==> config.mk <==
export PLATFORM = asap7
export DESIGN_NAME = nec_prefetch
export DESIGN_NICKNAME = d
export VERILOG_FILES = /design/src/rtl/nec_prefetch.sv
export SDC_FILE = /design/constraint.sdc
export NUM_CORES = 1
export LEC_CHECK = 0
export BUFFER_PORTS_ARGS = -buffer_cell BUFx4_ASAP7_75t_R
export CAP_MARGIN = 20
export CELL_PAD_IN_SITES_DETAIL_PLACEMENT = 1
export CELL_PAD_IN_SITES_GLOBAL_PLACEMENT = 2
export CORE_ASPECT_RATIO = 2
export CORE_UTILIZATION = 34
export CORNER = TC
export DETAILED_ROUTE_END_ITERATION = 16
export GPL_ROUTABILITY_DRIVEN = 0
export MAX_ROUTING_LAYER = M5
export PLACE_DENSITY = 0.85
export SYNTH_ARGS = -nofsm -noshare
export SYNTH_HDL_FRONTEND = slang
export SYNTH_SLANG_ARGS = --single-unit
==> constraint.sdc <==
# times in ps, capacitances in fF
create_clock -name clk -period 515 [get_ports clk]
set_clock_uncertainty 15 [all_clocks]
set_input_delay 51.5 -clock clk [delete_from_list [all_inputs] [get_ports clk]]
set_output_delay 51.5 -clock clk [all_outputs]
set_load 3 [all_outputs]
==> src/rtl/nec_prefetch.sv <==
// Prefetch producer: fills the 8-byte decoder ring from the 16-bit bus. Bytes count in ipq_len one enabled cycle after bus_done.
// Backpressure: no request while the ring lacks room or block_prefetch is high; bus_req is held until bus_done.
module nec_prefetch #(
    parameter logic [15:0] RESET_PC = 16'h0000
) (
    input  logic             clk,
    input  logic             reset,
    input  logic             ce_1,
    input  logic             ce_2,
    input  logic [15:0]      pc,
    input  logic [15:0]      new_pc,
    input  logic             set_pc,
    input  logic             block_prefetch,
    output logic [3:0]       ipq_len,
    output logic [7:0][7:0]  ipq,
    output logic [15:0]      fetch_pc,
    output logic             bus_req,
    output logic [15:0]      bus_addr,
    input  logic             bus_done,
    input  logic [15:0]      bus_rdata
);
    typedef enum logic [1:0] {S_IDLE, S_REQ, S_DISCARD} state_t;

    state_t          r_state;
    logic [15:0]     r_fetch_pc;
    logic [15:0]     r_bus_addr;
    logic            r_bus_req;
    logic [7:0][7:0] r_ipq;

    logic        w_ce;
    logic [15:0] w_dist;
    logic        w_space_ok;
    logic [2:0]  w_a;
    logic [2:0]  w_a1;

    assign w_ce   = ce_1 | ce_2;
    assign w_dist = r_fetch_pc - pc;
    // Legal distances are 0..8, so the full-width compare matches the 4-bit length rule.
    assign w_space_ok = r_fetch_pc[0] ? (w_dist <= 16'd7) : (w_dist <= 16'd6);
    assign w_a    = r_bus_addr[2:0];
    assign w_a1   = w_a + 3'd1;

    always_ff @(posedge clk) begin
        if (reset) begin
            r_state    <= S_IDLE;
            r_fetch_pc <= RESET_PC;
            r_bus_addr <= 16'h0000;
            r_bus_req  <= 1'b0;
            r_ipq      <= '0;
        end else if (w_ce) begin
            case (r_state)
                S_IDLE: begin
                    if (set_pc) begin
                        r_fetch_pc <= new_pc;
                    end else if (!block_prefetch && w_space_ok) begin
                        r_bus_req  <= 1'b1;
                        r_bus_addr <= r_fetch_pc;
                        r_state    <= S_REQ;
                    end
                end
                S_REQ: begin
                    if (bus_done) begin
                        r_bus_req <= 1'b0;
                        r_state   <= S_IDLE;
                        if (set_pc) begin
                            r_fetch_pc <= new_pc;
                        end else if (r_bus_addr[0]) begin
                            r_ipq[w_a] <= bus_rdata[15:8];
                            r_fetch_pc <= r_bus_addr + 16'd1;
                        end else begin
                            r_ipq[w_a]  <= bus_rdata[7:0];
                            r_ipq[w_a1] <= bus_rdata[15:8];
                            r_fetch_pc  <= r_bus_addr + 16'd2;
                        end
                    end else if (set_pc) begin
                        // The bus cycle cannot be cancelled: keep bus_req and drop its data later.
                        r_fetch_pc <= new_pc;
                        r_state    <= S_DISCARD;
                    end
                end
                S_DISCARD: begin
                    if (set_pc) begin
                        r_fetch_pc <= new_pc;
                    end
                    if (bus_done) begin
                        r_bus_req <= 1'b0;
                        r_state   <= S_IDLE;
                    end
                end
                default: begin
                    r_state <= S_IDLE;
                end
            endcase
        end
    end

    assign ipq_len  = (r_state == S_DISCARD) ? 4'd0 : w_dist[3:0];
    assign ipq      = r_ipq;
    assign fetch_pc = r_fetch_pc;
    assign bus_req  = r_bus_req;
    assign bus_addr = r_bus_addr;
endmodule
==> asap7_excerpts/config.mk <==
# Excerpt of asap7/config.mk
# A value set with ?= is a default, which the design's own settings replace.
export DONT_USE_CELLS          = *x1p*_ASAP7* *xp*_ASAP7*
export DONT_USE_CELLS          += SDF* ICG*
export IO_PLACER_H             ?= M4
export IO_PLACER_V             ?= M5
export MIN_ROUTING_LAYER       ?= M2
export MIN_CLK_ROUTING_LAYER   ?= M4
export MAX_ROUTING_LAYER       ?= M7
==> asap7_excerpts/tech.lef <==
# Excerpt of asap7/lef/asap7_tech_1x_201209.lef
LAYER M2
  TYPE ROUTING ;
  DIRECTION HORIZONTAL ;
  WIDTH 0.018 ;
  PITCH 0.045 0.036 ;
END M2
LAYER M3
  TYPE ROUTING ;
  DIRECTION VERTICAL ;
  PITCH 0.036 ;
  WIDTH 0.018 ;
END M3
LAYER M4
  TYPE ROUTING ;
  DIRECTION HORIZONTAL ;
  PITCH 0.048 ;
  WIDTH 0.024 ;
END M4
LAYER M5
  TYPE ROUTING ;
  DIRECTION VERTICAL ;
  PITCH 0.048 ;
  WIDTH 0.024 ;
END M5
LAYER M6
  TYPE ROUTING ;
  DIRECTION HORIZONTAL ;
  PITCH 0.064 ;
  WIDTH 0.032 ;
END M6
LAYER M7
  TYPE ROUTING ;
  DIRECTION VERTICAL ;
  PITCH 0.064 ;
  WIDTH 0.032 ;
  TYPE ROUTING ;
  DIRECTION VERTICAL ;
END M7
# Excerpt of asap7/lef/asap7sc7p5t_28_R_1x_220121a.lef
SITE asap7sc7p5t
  CLASS CORE ;
  SIZE 0.054 BY 0.270 ;
END asap7sc7p5t
==> asap7_excerpts/setRC.tcl <==
# Excerpt of asap7/setRC.tcl
# Resistance in kohm and capacitance in fF, per um of wire. Final timing uses extracted values instead.
set_layer_rc -layer M2 -resistance 4.62311E-02 -capacitance 1.84542E-01
set_layer_rc -layer M3 -resistance 3.63251E-02 -capacitance 1.53955E-01
set_layer_rc -layer M4 -resistance 2.03083E-02 -capacitance 1.89434E-01
set_layer_rc -layer M5 -resistance 1.93005E-02 -capacitance 1.71593E-01
set_layer_rc -layer M6 -resistance 1.18619E-02 -capacitance 1.76146E-01
set_layer_rc -layer M7 -resistance 1.25311E-02 -capacitance 1.47030E-01
set_wire_rc -signal -resistance 3.23151E-02 -capacitance 1.73323E-01
set_wire_rc -clock -resistance 5.13971E-02 -capacitance 1.44549E-01
==> asap7_excerpts/cells.lib <==
/* Parts of the Liberty data used for synthesis and timing (excerpt, values as in the source). It
   holds, for a selection of cell families, the type with the most total area after synthesis of run
   1. It also covers part of the worst setup path after layout of run 1. Delay tables are given for
   some arcs of that path, cut to the rows and columns near its slews and loads. Of an arc's
   conditions, only those that set its delay on the path are kept. All files have the units and
   conditions of the first. Everything else is left out. */
/* asap7/lib/NLDM/asap7sc7p5t_OA_RVT_TT_nldm_211120.lib.gz */
library (asap7sc7p5t_OA_RVT_TT_nldm_211120) {
  delay_model : table_lookup;
  capacitive_load_unit (1,ff);
  leakage_power_unit : "1pW";
  time_unit : "1ps";
  voltage_unit : "1V";
  nom_temperature : 25;
  nom_voltage : 0.7;
  operating_conditions (PVT_0P7V_25C) {
    process : 1;
    temperature : 25;
    voltage : 0.7;
  }
  lu_table_template (delay_template_7x7_x1) {
    variable_1 : input_net_transition;
    variable_2 : total_output_net_capacitance;
  }
  cell (OA211x2_ASAP7_75t_R) {
    area : 0.11664;
    leakage_power () {
      value : 158.446;
    }
    pin (Y) {
      direction : output;
      function : "(A1 * B * C) + (A2 * B * C)";
      max_capacitance : 92.16;
      timing () {
        related_pin : "B";
        timing_sense : positive_unate;
        timing_type : combinational;
        when : "(A1 * A2 * C)";
        cell_fall (delay_template_7x7_x1) {
          index_1 ("10, 20");
          index_2 ("1.44, 2.88, 5.76");
          values ( \
            "36.8354, 40.8781, 47.2683", \
            "40.1358, 44.159, 50.5925" \
          );
        }
      }
    }
    pin (A1) {
      direction : input;
      capacitance : 0.488092;
    }
    pin (A2) {
      direction : input;
      capacitance : 0.516908;
    }
    pin (B) {
      direction : input;
      capacitance : 0.393812;
    }
    pin (C) {
      direction : input;
      capacitance : 0.404454;
    }
  }
}
/* asap7/lib/NLDM/asap7sc7p5t_SEQ_RVT_TT_nldm_220123.lib */
library (asap7sc7p5t_SEQ_RVT_TT_nldm_220123) {
  cell (DFFHQNx1_ASAP7_75t_R) {
    area : 0.2916;
    leakage_power () {
      value : 229.737;
    }
    pin (QN) {
      direction : output;
      function : "IQN";
      max_capacitance : 46.08;
    }
    pin (CLK) {
      direction : input;
      capacitance : 0.474736;
    }
    pin (D) {
      direction : input;
      capacitance : 0.558822;
    }
    ff (IQN,IQNN) {
      clocked_on : "CLK";
      next_state : "!D";
    }
  }
}
/* asap7/lib/NLDM/asap7sc7p5t_SIMPLE_RVT_TT_nldm_211120.lib.gz */
library (asap7sc7p5t_SIMPLE_RVT_TT_nldm_211120) {
  lu_table_template (delay_template_7x7_x1) {
    variable_1 : input_net_transition;
    variable_2 : total_output_net_capacitance;
  }
  cell (AND3x1_ASAP7_75t_R) {
    area : 0.08748;
    pin (Y) {
      direction : output;
      function : "(A * B * C)";
      max_capacitance : 46.08;
      timing () {
        related_pin : "B";
        timing_sense : positive_unate;
        timing_type : combinational;
        cell_fall (delay_template_7x7_x1) {
          index_1 ("5, 10, 20");
          index_2 ("0.72, 1.44");
          values ( \
            "14.5214, 17.1845", \
            "16.3601, 19.0343", \
            "19.7583, 22.4385" \
          );
        }
      }
    }
    pin (A) {
      direction : input;
      capacitance : 0.589755;
    }
    pin (B) {
      direction : input;
      capacitance : 0.553015;
    }
    pin (C) {
      direction : input;
      capacitance : 0.55229;
    }
  }
  cell (MAJx2_ASAP7_75t_R) {
    area : 0.13122;
    pin (Y) {
      direction : output;
      function : "(A * B) + (A * C) + (B * C)";
      max_capacitance : 92.16;
      timing () {
        related_pin : "C";
        timing_sense : positive_unate;
        timing_type : combinational;
        when : "(!A * B)";
        cell_fall (delay_template_7x7_x1) {
          index_1 ("10, 20, 40");
          index_2 ("1.44, 2.88");
          values ( \
            "28.7274, 32.2831", \
            "31.6061, 35.1627", \
            "36.8218, 40.3671" \
          );
        }
      }
    }
    pin (A) {
      direction : input;
      capacitance : 0.597618;
    }
    pin (B) {
      direction : input;
      capacitance : 1.12771;
    }
    pin (C) {
      direction : input;
      capacitance : 0.95901;
    }
  }
  cell (NAND2x1_ASAP7_75t_R) {
    area : 0.08748;
    leakage_power () {
      value : 91.2355;
    }
    pin (Y) {
      direction : output;
      function : "(!A) + (!B)";
      max_capacitance : 46.08;
      timing () {
        related_pin : "B";
        timing_sense : negative_unate;
        timing_type : combinational;
        cell_rise (delay_template_7x7_x1) {
          index_1 ("10, 20, 40");
          index_2 ("1.44, 2.88");
          values ( \
            "13.1686, 19.0423", \
            "16.7799, 22.6515", \
            "22.5123, 29.8862" \
          );
        }
      }
    }
    pin (A) {
      direction : input;
      capacitance : 0.990183;
    }
    pin (B) {
      direction : input;
      capacitance : 0.990331;
    }
  }
  cell (OR5x1_ASAP7_75t_R) {
    area : 0.11664;
    pin (Y) {
      direction : output;
      function : "(A) + (B) + (C) + (D) + (E)";
      max_capacitance : 46.08;
      timing () {
        related_pin : "C";
        timing_sense : positive_unate;
        timing_type : combinational;
        cell_fall (delay_template_7x7_x1) {
          index_1 ("5, 10, 20, 40");
          index_2 ("0.72, 1.44");
          values ( \
            "43.0348, 47.5751", \
            "44.1317, 48.6544", \
            "46.1618, 50.6988", \
            "50.0224, 54.5835" \
          );
        }
      }
    }
    pin (A) {
      direction : input;
      capacitance : 0.516661;
    }
    pin (B) {
      direction : input;
      capacitance : 0.469667;
    }
    pin (C) {
      direction : input;
      capacitance : 0.468006;
    }
    pin (D) {
      direction : input;
      capacitance : 0.468636;
    }
    pin (E) {
      direction : input;
      capacitance : 0.505944;
    }
  }
}
======== Word-level counts from Yosys, hierarchy flattened ========
Cells that the tools add are included.
operators by class
  reduce and logical (&&, ||, !) cells .... 14
  muxes and demuxes ....................... 25
  add/sub/neg operators ................... 4
  bitwise logic cells ..................... 2
  eq/ne operators ......................... 7
  order comparisons ....................... 6
operators by type and width
  cell                     count
  $bwmux W64               3
  $mux W16                 4
  $mux W64                 1
  $demux W8 S3             2
  $le A16 B3 Y1 const B    2
  $pmux W16 S2             1
  $add A16 B1 Y16 const B  1
  $add A16 B2 Y16 const B  1
  $mux W8                  2
  $sub A16 B16 Y16         1
  $mux W2                  5
  $reduce_and A5 Y1        2
  $lt A3 B4 Y1 const B     2
  $reduce_and A4 Y1        2
  $ge A3 B1 Y1 const B     2
  $ne A2 B2 Y1 const B     3
  $pmux W2 S3              1
  $mux W1                  4
  $mux W4                  1
  $reduce_bool A2 Y1       2
  $reduce_or A2 Y1         2
  $add A3 B1 Y3 const B    1
  $logic_and A1 B1 Y1      3
  $ne A3 B3 Y1 const B     1
  9 further kinds          9
word-level totals
  output and inout port bits .............. 101
  register bits ........................... 99
  word-level logic and storage cells ...... 70

======== Depth between registers and ports, before layout ========
Gate-level depths: netlist of run 1.
  depth after elaboration ................. 7
  gate-level depth with buffers ........... 13
  gate-level depth less buffers ........... 11

======== Worst setup path after synthesis of run 1 ========
Ideal clock, no wire load.
  kind .................................... register to register
  from .................................... register r_fetch_pc[1], in the netlist fetch_pc[1]
  to ...................................... register r_bus_addr[10], in the netlist bus_addr[10]
  library setup time ...................... 20.2 ps
  stages on the path, launching flop included .. 14
  path slack .............................. 13.9 ps
  data arrival time ....................... 465.9 ps
  path through ............................ DFFHQNx1 -> INVx1 -> FAx1 -> MAJx2 -> MAJx2 -> OA21x2 -> AND3x1 -> OR5x1 -> OR5x1 -> OR4x1 -> BUFx6f -> NOR2x2 -> BUFx3 -> OA211x2
between the ends
  longest elaborated chain between the ends .. 5
  elaborated cells on any way between the ends .. 6
  those cells by class .................... add/sub (1); order compare (2); mux (1); reduce/logical (2)
RTL lines
  item                                    RTL line  RTL
  start, declared                         25        logic [15:0] r_fetch_pc;
  start signal, assigned                  54        r_fetch_pc <= new_pc;
  start signal, assigned                  66        r_fetch_pc <= new_pc;
  start signal, assigned                  69        r_fetch_pc <= r_bus_addr + 16'd1;
  $sub A16 B16 Y16 (*)                    37        assign w_dist = r_fetch_pc - pc;
  $le A16 B3 Y1                           39        assign w_space_ok = r_fetch_pc[0] ? (w_dist <= 16'd7) : (w_dist <= 16'd6);
  $mux W1 (*)                             39
  $logic_and A1 B1 Y1 (*)                 55        end else if (!block_prefetch && w_space_ok) begin
  $reduce_and A4 Y1 (no source line) (*)  --
  end signal, assigned                    57        r_bus_addr <= r_fetch_pc;
  end, declared                           26        logic [15:0] r_bus_addr;
Every way passes the cells marked *; elsewhere a longest branch is shown, timed or not.
A chain may end at the register's enable or synchronous reset.

======== Worst setup path after layout of run 1 ========
  from .................................... register r_fetch_pc[0], in the netlist fetch_pc[0]
  to ...................................... register r_bus_addr[0], in the netlist bus_addr[0]
between the ends
  longest elaborated chain between the ends .. 5
  elaborated cells on any way between the ends .. 6
  those cells by class .................... add/sub (1); order compare (2); mux (1); reduce/logical (2)
RTL lines
  item                                RTL line
  $sub A16 B16 Y16                    37
  $le A16 B3 Y1                       39
  $mux W1                             39
  $logic_and A1 B1 Y1                 55
  $reduce_and A4 Y1 (no source line)  --
Several ways; a longest one is shown, not always the timed one.

======== Cells and area after synthesis of run 1, for the excerpt's cell types ========
cells by type
  library cell                   count  total area (µm²)
  DFFHQNx1                       99     28.868
  OA211x2                        89     10.381
  NAND2x1                        87     7.611
  AND3x1                         11     0.962
  MAJx2                          7      0.919
  OR5x1                          4      0.467
  types not in the excerpt (40)  366    33.126
  total                          663    82.333

======== Cell delays on the worst setup path of the routed design of run 1 ========
Extracted parasitics: loads include the wires, and delays are computed at the effective capacitance, not at the whole load.
launch
  kind .................................... register to register
  clock arrival at the launching flip-flop .. 56.2 ps
arc by arc
  library cell  pins     edges       wire delay to the input (ps)  slew at the input (ps)  fanout  output load (fF)  arc delay (ps)  output arrival (ps)
  DFFHQNx1      CLK->QN  rise->fall  0.0                           18.9                    4       2.75              62.7            119.0
  NAND2x1       B->Y     fall->rise  0.2                           34.4                    2       2.63              26.6            145.7
  FAx1          A->CON   rise->fall  0.3                           32.0                    2       2.24              30.4            176.3
  MAJx2         B->Y     fall->fall  0.2                           43.7                    2       2.80              43.3            219.7
  MAJx2         C->Y     fall->fall  0.5                           18.2                    3       2.05              32.5            252.8
  OA21x2        A1->Y    fall->fall  0.2                           15.6                    3       2.68              29.4            282.3
  AND3x1        B->Y     fall->fall  0.2                           15.7                    1       0.59              17.8            300.3
  OR5x1         A->Y     fall->fall  0.0                           7.7                     1       0.62              36.6            337.0
  OR5x1         C->Y     fall->fall  0.1                           15.1                    1       0.86              46.0            383.0
  OR4x1         B->Y     fall->fall  0.1                           17.0                    3       3.94              51.3            434.5
  BUFx3         A->Y     fall->fall  0.5                           37.5                    9       7.12              34.2            469.2
  OR3x1         C->Y     fall->fall  2.3                           23.8                    1       0.80              32.2            503.7
  OA211x2       B->Y     fall->fall  0.1                           14.5                    1       0.61              36.0            539.8
at the end point
  data arrival time ....................... 539.8 ps
  required time ........................... 550.8 ps
  path slack .............................. 10.9 ps

==> results of run 1 <==
metrics by stage:
step | area [um2] | setup slack [ps] | util [%] | total power [mW]
2_1_floorplan | 82.33 | 13.85 | - | 0.3101
3_3_place_gp | 100.1 | 12.50 | 41.76 | 0.3401
3_5_place_dp | 100.1 | 6.387 | 41.76 | 0.3409
4_1_cts | 103.3 | 11.06 | 43.08 | 0.5259
5_1_grt | 103.3 | 0.8193 | 43.08 | 0.5359
6_report | 103.3 | 10.93 | 43.08 | 0.5242
Yosys cell counts (5+ instances only):
library cell	number	area [um2]
DFFHQNx1	99	28.87
NAND2x1	87	7.611
AND2x2	19	1.662
OA211x2	89	10.38
XNOR2x2	23	3.689
XOR2x2	13	2.085
AO21x1	12	1.050
OAI21x1	7	0.8165
OR2x2	22	1.925
OA21x2	12	1.225
INVx1	119	5.205
MAJx2	7	0.9185
AO32x1	5	0.5832
BUFx2	34	2.479
AND3x1	11	0.9623
AO221x1	8	1.166
OR3x1	33	2.887
AOI21x1	9	1.050
OR4x1	7	0.7144
where the power goes:
| part | switching [mW] | internal, mW | total [mW] |
|---|---|---|---|
| sequential | 0.00527 | 0.230 | 0.235 |
| combinational | 0.0469 | 0.0498 | 0.0968 |
| clock | 0.0873 | 0.105 | 0.192 |
| total | 0.139 | 0.385 | 0.524 |
registers in the layout, summed over array words and instances (netlist names):
register and cells:
bus_req 1, r_state 2, fetch_pc 16, bus_addr 16, ipq 64
layout make-up:
cell class,count,area (um2)
multi-input combinational,404,44.79
timing repair buffer,163,16.52
clock buffer,12,2.522
tap,162,4.724
fill,1559,136.5
clock inverter,4,0.6269
sequential,99,28.87
inverter,119,5.220
layer usage:
metal	global-route usage, %	wire (um)
M7	-	0
M6	-	0
M5	3.929	128
M4	3.516	194
M3	21.06	1298
M2	14.52	697
worst min path at each step:
| stage | startpoint | end | slack (ps) | depth (start not counted) |
|---|---|---|---|---|
| after floorplan | bus_req | bus_req | 48 | 1 |
| after global placement | bus_req | bus_req | 56 | 1 |
| after detailed placement | bus_req | bus_req | 56 | 1 |
| after CTS | reset | r_state[0] | 5 | 2 |
| after global routing | reset | r_state[0] | 6 | 2 |
| final | reset | r_state[0] | 8 | 2 |
worst register-to-register path: stages, from the launching register on:
cell and delay, ps:
DFFHQNx1 63, NAND2x1 27, FAx1 31, MAJx2 43, MAJx2 33, OA21x2 30
AND3x1 18, OR5x1 37, OR5x1 46, OR4x1 51, BUFx3 35, OR3x1 35
OA211x2 36
cell families (layout without fill, tap and decap cells):
family | after synthesis | in the layout
simple gates | 195 | 195
xor+xnor | 40 | 40
flops | 99 | 99
fa+ha+maj | 9 | 9
buf+inv | 160 | 298
compound gates | 160 | 160
==> reports/metrics.csv, run 1 <==
metric;value;unit
vdd_drop_max;1991;uV
synth_comb_area_leader;compound AO/OA/AOI/OAI gates;
cts-root-buf;BUFx8;
cts-resized-gates;0;
rsz0062_at_grt;no;
row_count;81;
drive_above_1_share;46.82;%
end_kind;flop;
crit_path_max_incr_delay;63;ps
ys_async_sr_fraction;0;%
layout_common_cells;BUFx4, INVx1, DFFHQNx1;
fin_crit_sh;97.88;%
synth-adder-area-share;1.541;%
synth_seq_area_share;35.06;%
wl_per_cell;2.407;um
startpoint_type;flop;
ys.flop_type;DFFHQNx1;
cts_tree;done;
wirelength;2318;um
crit_fanout;9;
rr_startpoint;fetch_pc[0];
layout_commonest_cell;BUFx4;
tns;0;ps
slew_viol_final;0;
first_iter_violations;101;
route.detailed.drc;0;
post_drt_via_cell_ratio;6.548;
clk_pin_slew_worst_paths;19;ps
holdWs;7.599;ps
cts-htree-levels;3;
synthSimpleGateAreaFrac;21.52;%
gr-usage-all-layers;11.68;%
setup_viol;0;
postCtsSetupRepairBufs;0;
synth-compound-area-share;23.48;%
postSynthAreaPerCell;0.1242;um2
yosys_warnings;1;
path_delay_family;simple AND/OR/NAND/NOR gates;
path_buf_inv;1;
ys_ff_latch;99;
synth_xor_area_share;7.863;%
overflow;0;
die_area;312.2;um2
area_delta_synth_final;25.43;%
start_util;34.34;%
worst_slew_pin_slew;252.8;ps
hpwl;1904;um
fin_cells;963;
first_global_vias;6587;
grt_pass1_wl;3443;um
placed_cells;947;
n_antenna_cell;0;
max_freq;1984;MHz
drt_pass1_iterations;3;
timing.final.crit_period;504.1;ps
cp.arrival;540;ps
synth_nets;719;
worstPathCellList;NAND2x1 -> FAx1 -> MAJx2 -> MAJx2 -> OA21x2 -> AND3x1 -> OR5x1 -> OR5x1 -> OR4x1 -> BUFx3 -> OR3x1 -> OA211x2;
numCtsBuffers;9;
cts.path.max_buffers;2;
ff2ff_setup_slack;11;ps
power_per_cell_area;5076;mW/mm2
hold_path.class;in2reg;
cp-startpoint;fetch_pc[0];
syn_area;82.33;um2
reg2reg_depth;12;
nNetsFinal;852;
portBuffers;155;
crit_slowest_cell;DFFHQNx1;
ant_nets;0;
crit_end;bus_addr[0];
yosysUniqueCellTypes;46;
worstReg2RegEnd;bus_addr[0];
hold_buffers;0;
dieHeight;24.01;um
cts.sinks;99;
io_pins;156;
die_w;13.00;um
hold_viol;0;
crit_type;reg2reg;
clock_latency;57;ps
slew_headroom;20.99;%
grt_max_degree;91;
vias;6306;
core-area;239.7;um2
cp.depth;12;
postSynthCellCount;663;
outcome;finished, final reports clean;
cap_violations;0;
required;551;ps
p_leak;105.9;nW
(Power assumes the default switching activity.)
==> inputs of run 2 (changes only) <==
Settings changed: ABC_AREA set to 1, SETUP_SLACK_MARGIN set to 5.0.
==> run 2 against run 1 <==
Compared with the run above: combinational power is 13% higher; routed wire length grew 3.4%; clock-buffer cell count fell by 1; flip-flop and latch count unchanged; largest cell class unchanged; critical endpoint unchanged.
==> reports/metrics.csv, run 2 <==
metric;value;unit;change
ys.flop_type;DFFHQNx1;;
syn_area;91.04;um2;+11%
first_iter_violations;74;;-27%
worst_slew_pin_slew;235.4;ps;-17.45 ps
die_w;13.57;um;+4.4%
dieHeight;25.14;um;+4.7%
ys_async_sr_fraction;0;%;unchanged
start_util;34.49;%;+0.15 points
yosysUniqueCellTypes;38;;-17%
first_global_vias;6959;;+5.6%
gr-usage-all-layers;11.54;%;-0.13 points
clock_latency;59;ps;+2 ps
cts.sinks;99;;unchanged
synthTopCellsByArea;DFFHQNx1, NAND2x1, OA211x2;;
grt_max_degree;72;;-21%
p_seq_share;44.2;%;-0.6 points
vias;6783;;+7.6%
yosys_warnings;1;;unchanged
cp-startpoint;fetch_pc[0];;
yosys.area.top_type;DFFHQNx1;;
drt_pass1_iterations;4;;+1
area_delta_synth_final;24.23;%;
layout_common_cells;INVx1, BUFx4, NAND2x1;;
cts-resized-gates;0;;unchanged
power;0.5276;mW;+0.66%
largest_reg_flops;64;;unchanged
post_drt_via_cell_ratio;6.150;;-6.1%
p_leak;112.2;nW;+6.0%
drive_above_1_share;35.58;%;-11 points
routed-wl-m3;1390;um;+7.1%
cts.path.max_buffers;2;;unchanged
clk_pin_slew_worst_paths;22;ps;+3 ps
synth_seq_area_share;31.71;%;-3.4 points
netlist_top_cells_count;INVx1, NAND2x1, DFFHQNx1;;
rsz0062_at_grt;no;;
hpwl;1994;um;+4.7%
core-area;264.0;um2;+10%
postSynthCellCount;781;;+18%
n_antenna_cell;0;;unchanged
row_count;85;;+4.9%
power_per_cell_area;4665;mW/mm2;-8.1%
cp.arrival;499;ps;-41 ps
fillers;1757;;+13%
wl_m4;174;um;-10%
layout_commonest_cell;INVx1;;
nNetsFinal;984;;+15%
hold_viol;0;;unchanged
ant_nets;0;;unchanged
overflow;0;;unchanged
io_pins;156;;unchanged
crit_type;reg2reg;;
rr_startpoint;fetch_pc[0];;
wirelength;2396;um;+3.4%
required;553;ps;+2 ps
power_frac_comb;20.6;%;+2.1 points
die_area;341.2;um2;+9.3%
cts_tree;done;;
wl_m2;748;um;+7.3%
holdWs;9.397;ps;+1.799 ps
postSynthAreaPerCell;0.1166;um2;-6.1%
tns;0;ps;unchanged
grt_pass1_wl;3692;um;+7.2%
crit_fanout;17;;+8
cap_violations;0;;unchanged
fin_crit_sh;89.56;%;-8.3 points
startpoint_type;flop;;
synth.most_common_cell;INVx1;;
end_kind;flop;;
synth_nets;837;;+16%
seq_area;28.87;um2;unchanged
vdd_drop_max;1645;uV;-17%
route.detailed.drc;0;;unchanged
holdCritStartpoint;new_pc[7];;
outcome;finished, final reports clean;;
ys_ff_latch;99;;unchanged
cts-htree-levels;3;;unchanged
hold_path.class;in2reg;;
multi_input_area;52.25;um2;+17%
timing.final.crit_period;461.2;ps;-42.85 ps
swShare;29.99;%;+3.4 points
portBuffers;155;;unchanged
numCtsBuffers;9;;unchanged
wl_per_cell;2.172;um;-9.8%
p_int;0.3693;mW;-4.0%
synth_top_cell_area_share;31.71;%;-3.4 points
setup_viol;0;;unchanged
postCtsSetupRepairBufs;0;;unchanged
slew_headroom;26.45;%;+5.5 points
cts-root-buf;BUFx8;;
p_sw;0.1582;mW;+13%
p_clk_share;35.1;%;-1.6 points
slew_viol_final;0;;unchanged
hold_buffers;0;;unchanged
max_freq;2168;MHz;+9.3%
run 2: cell types whose count changed after synthesis, moves of 21 or more:
cell	delta
OA211x2	-21
OR3x1	-23
OR2x2	-22
NOR2x1	+46
INVx1	+39
NAND2x1	+50
AOI21x1	+45
run 2: metrics by stage:
step	instance area (um2)	setup WS, ps	std cells	util (%)
4_1_cts	113.1	50.56	1103	42.84
2_1_floorplan	91.04	43.76	781	-
3_5_place_dp	110.3	43.32	1087	41.78
5_1_grt	113.1	33.28	1103	42.84
3_3_place_gp	110.3	45.28	1087	41.78
6_report	113.1	53.78	1103	42.84
run 2: critical path, cell delays in order (launching register included):
cell	delay [ps]
DFFHQNx1	62
AND2x2	29
INVx2	14
FAx1	30
NOR2x1	22
OAI21x1	30
XNOR2x2	42
NAND2x1	14
NOR2x1	12
NAND2x1	22
NOR3x1	28
NAND3x2	25
INVx4	11
BUFx3	44
NAND3x1	30
AOI21x1	15
run 2: final timing paths:
kind            endpoint  slack (ps)  cells after the start
max          bus_addr[0]          54                     15
min          fetch_pc[7]           9                      3
max reg2reg  bus_addr[0]          54                     15
min reg2reg      bus_req          51                      3
run 2: metal layers:
layer / global-route usage, % / up-vias / part of all wire (%)
M7: - / - / 0
M6: - / 0 / 0
M5: 2.801 / 0 / 3.4
M4: 3.135 / 80 / 7.3
M3: 21.49 / 267 / 58
M2: 14.83 / 3671 / 31
M1: - / 2765 / -
run 2: logic make-up (layout without fill, tap and decap cells):
logic type | count (synthesis) | count (layout) | synth area share [%]
AND/OR/NAND/NOR | 265 | 265 | 27.99
buffers and inverters | 196 | 348 | 10.89
AO/OA/AOI/OAI | 195 | 195 | 24.74
flip-flops | 99 | 99 | 31.71
XOR/XNOR | 24 | 24 | 4.292
adder cells (fa/ha/maj) | 2 | 2 | 0.3684
run 2: power groups by stage:
| stage | Clock [mW] | Sequential, mW | Combinational (mW) |
|---|---|---|---|
| global route | 0.195 | 0.233 | 0.114 |
| floorplan | 0 | 0.242 | 0.0803 |
| detailed placement | 0 | 0.243 | 0.110 |
| global placement | 0 | 0.243 | 0.110 |
| finish | 0.185 | 0.233 | 0.109 |
| CTS | 0.189 | 0.234 | 0.110 |
run 2: area by class of cell:
type | count | share of cell area [%]
clock buffer | 11 | 1.960
clock inverter | 5 | 0.5286
inverter | 166 | 6.562
multi-input combinational | 486 | 46.20
sequential | 99 | 25.53
tap | 170 | 4.383
timing repair buffer | 166 | 14.84
==> inputs of run 3 (changes only) <==
Settings changed: CELL_PAD_IN_SITES_DETAIL_PLACEMENT 1 to not set, CELL_PAD_IN_SITES_GLOBAL_PLACEMENT 2 to not set, CORE_UTILIZATION 34 to 56, PLACE_DENSITY 0.85 to 0.87, REMOVE_ABC_BUFFERS set to 1.
==> run 3 against run 2 <==
Compared with the run above: setup slack got worse by 3.5 ps; critical path depth did not move; global-route usage rose by 3.9 points; largest cell class unchanged; core utilization rose by 27 points; final area fell by 1.1%; first-iteration DRC count rose to 2.5 times the previous value.
==> reports/metrics.csv, run 3 (same netlist as run 2, synthesis figures left out) <==
metric;value;unit;change
hold_depth;3;;unchanged
fillers;870;;-50%
reg2reg_depth;15;;unchanged
route.detailed.drc;0;;unchanged
ff2ff_setup_slack;50;ps;-4 ps
end_kind;flop;;
holdWs;2.826;ps;-6.571 ps
drt_pass1_iterations;4;;unchanged
fin_area;111.8;um2;-1.1%
cts-htree-levels;3;;unchanged
first_global_vias;6769;;-2.7%
clock_latency;68;ps;+9 ps
layout_commonest_cell;BUFx4;;
core-area;159.7;um2;-39%
p_seq_share;46.9;%;+2.7 points
place_area;109.2;um2;-1.0%
layout_common_cells;BUFx4, INVx1, NAND2x1;;
nNetsFinal;985;;+0.10%
p_sw;0.1476;mW;-6.7%
grt_max_degree;72;;unchanged
portBuffers;155;;unchanged
cp-startpoint;fetch_pc[0];;
hold_path.class;in2reg;;
max_freq;2152;MHz;-0.76%
rr_startpoint;fetch_pc[0];;
p_leak;111.3;nW;-0.85%
grt_pass1_wl;3317;um;-10%
post_drt_via_cell_ratio;6.398;;+4.0%
overflow;0;;unchanged
hpwl;1689;um;-15%
die_area;220.6;um2;-35%
cts-resized-gates;0;;unchanged
setup_viol;0;;unchanged
power_frac_comb;22.0;%;+1.4 points
wl_per_cell;1.948;um;-10%
swShare;29.76;%;-0.23 points
cts-root-buf;BUFx4;;
dieHeight;20.03;um;-20%
clk_pin_slew_worst_paths;31;ps;+9 ps
worst_slew_pin_slew;219.6;ps;-15.77 ps
power_per_cell_area;4437;mW/mm2;-4.9%
n_antenna_cell;0;;unchanged
largest_reg_flops;64;;unchanged
outcome;finished, final reports clean;;
placed_cells;1049;;-3.5%
die_w;11.02;um;-19%
holdCritStartpoint;new_pc[5];;
slew_headroom;31.37;%;+4.9 points
hold_path_end;fetch_pc[5];;
rsz0062_at_grt;no;;
gr-usage-all-layers;15.48;%;+3.9 points
timing.final.crit_period;464.8;ps;+3.536 ps
required;553;ps;about the same
p_clk_share;31.1;%;-4.0 points
drive_above_1_share;35.65;%;+0.069 points
cts_tree;done;;
cts.sinks;99;;unchanged
slew_viol_final;0;;unchanged
crit_type;reg2reg;;
worstReg2RegEnd;bus_addr[6];;
area_delta_synth_final;22.80;%;
vdd_drop_max;2229;uV;+35%
cp.arrival;502;ps;+3 ps
ant_nets;0;;unchanged
hold_buffers;1;;+1
startpoint_type;flop;;
vias;6820;;+0.55%
cap_violations;0;;unchanged
wirelength;2077;um;-13%
hold_viol;0;;unchanged
postCtsSetupRepairBufs;0;;unchanged
fin_crit_sh;90.24;%;+0.69 points
io_pins;156;;unchanged
numCtsBuffers;9;;unchanged
crit_fanout;16;;-1
cts.path.max_buffers;2;;unchanged
tns;0;ps;unchanged
first_iter_violations;185;;+150%
fin_util;69.99;%;+27 points
p_int;0.3483;mW;-5.7%
start_util;56.99;%;+23 points
row_count;66;;-22%
fin_cells;1066;;-3.4%
==> run 3: worst max path at each step <==
stage | slack, ps | depth (start not counted) | end
after floorplan | 30 | 14 | bus_addr[0]
after global placement | 53 | 16 | bus_addr[8]
after detailed placement | 49 | 16 | bus_addr[6]
after CTS | 52 | 15 | bus_addr[1]
after global routing | 30 | 17 | bus_addr[1]
final | 50 | 15 | bus_addr[6]
==> run 3: area by class of cell <==
class / count / area (um2) / area share [%]
multi-input cells: 486 / 52.25 / 46.74
repair buffers: 167 / 16.85 / 15.08
clock inverters: 2 / 0.6415 / 0.5738
inverters: 166 / 7.421 / 6.638
clock buffers: 14 / 1.910 / 1.708
well taps: 132 / 3.849 / 3.443
flip-flops and latches: 99 / 28.87 / 25.82
==> run 3: critical path, cell delays in order, from the launching register on <==
cell and delay [ps]:
DFFHQNx1 64, AND2x2 29, INVx2 14, FAx1 32, NOR2x1 22, OAI21x1 31
XNOR2x2 43, NAND2x1 14, NOR2x1 13, NAND2x1 21, NOR3x1 26, NAND3x2 25
INVx4 11, NAND2x2 46, NAND2x1 22, AOI21x1 15
==> run 3: per-layer routing <==
metal / global-route usage [%] / wire, um / part of all wire, % / vias up
M1: - / - / - / 2770
M2: 21.38 / 622 / 30 / 3572
M3: 28.33 / 1183 / 57 / 389
M4: 2.420 / 153 / 7.4 / 89
M5: 4.734 / 117 / 5.6 / 0
M6: - / 0 / 0 / 0
M7: - / 0 / 0 / -
==> run 3: power by group through the flow <==
stage	sequential, mW	clock [mW]	combinational, mW
after floorplan	0.242	0	0.0753
after global placement	0.243	0	0.108
after detailed placement	0.243	0	0.109
after CTS	0.233	0.155	0.109
after global routing	0.233	0.162	0.114
final	0.233	0.154	0.109
==> run 3: metrics by stage <==
step                power, mW  setup slack, ps
global route           0.5081            29.77
global placement       0.3508            52.88
CTS                    0.4973            52.43
finish                 0.4961            50.24
floorplan              0.3174            29.60
detailed placement     0.3517            49.45
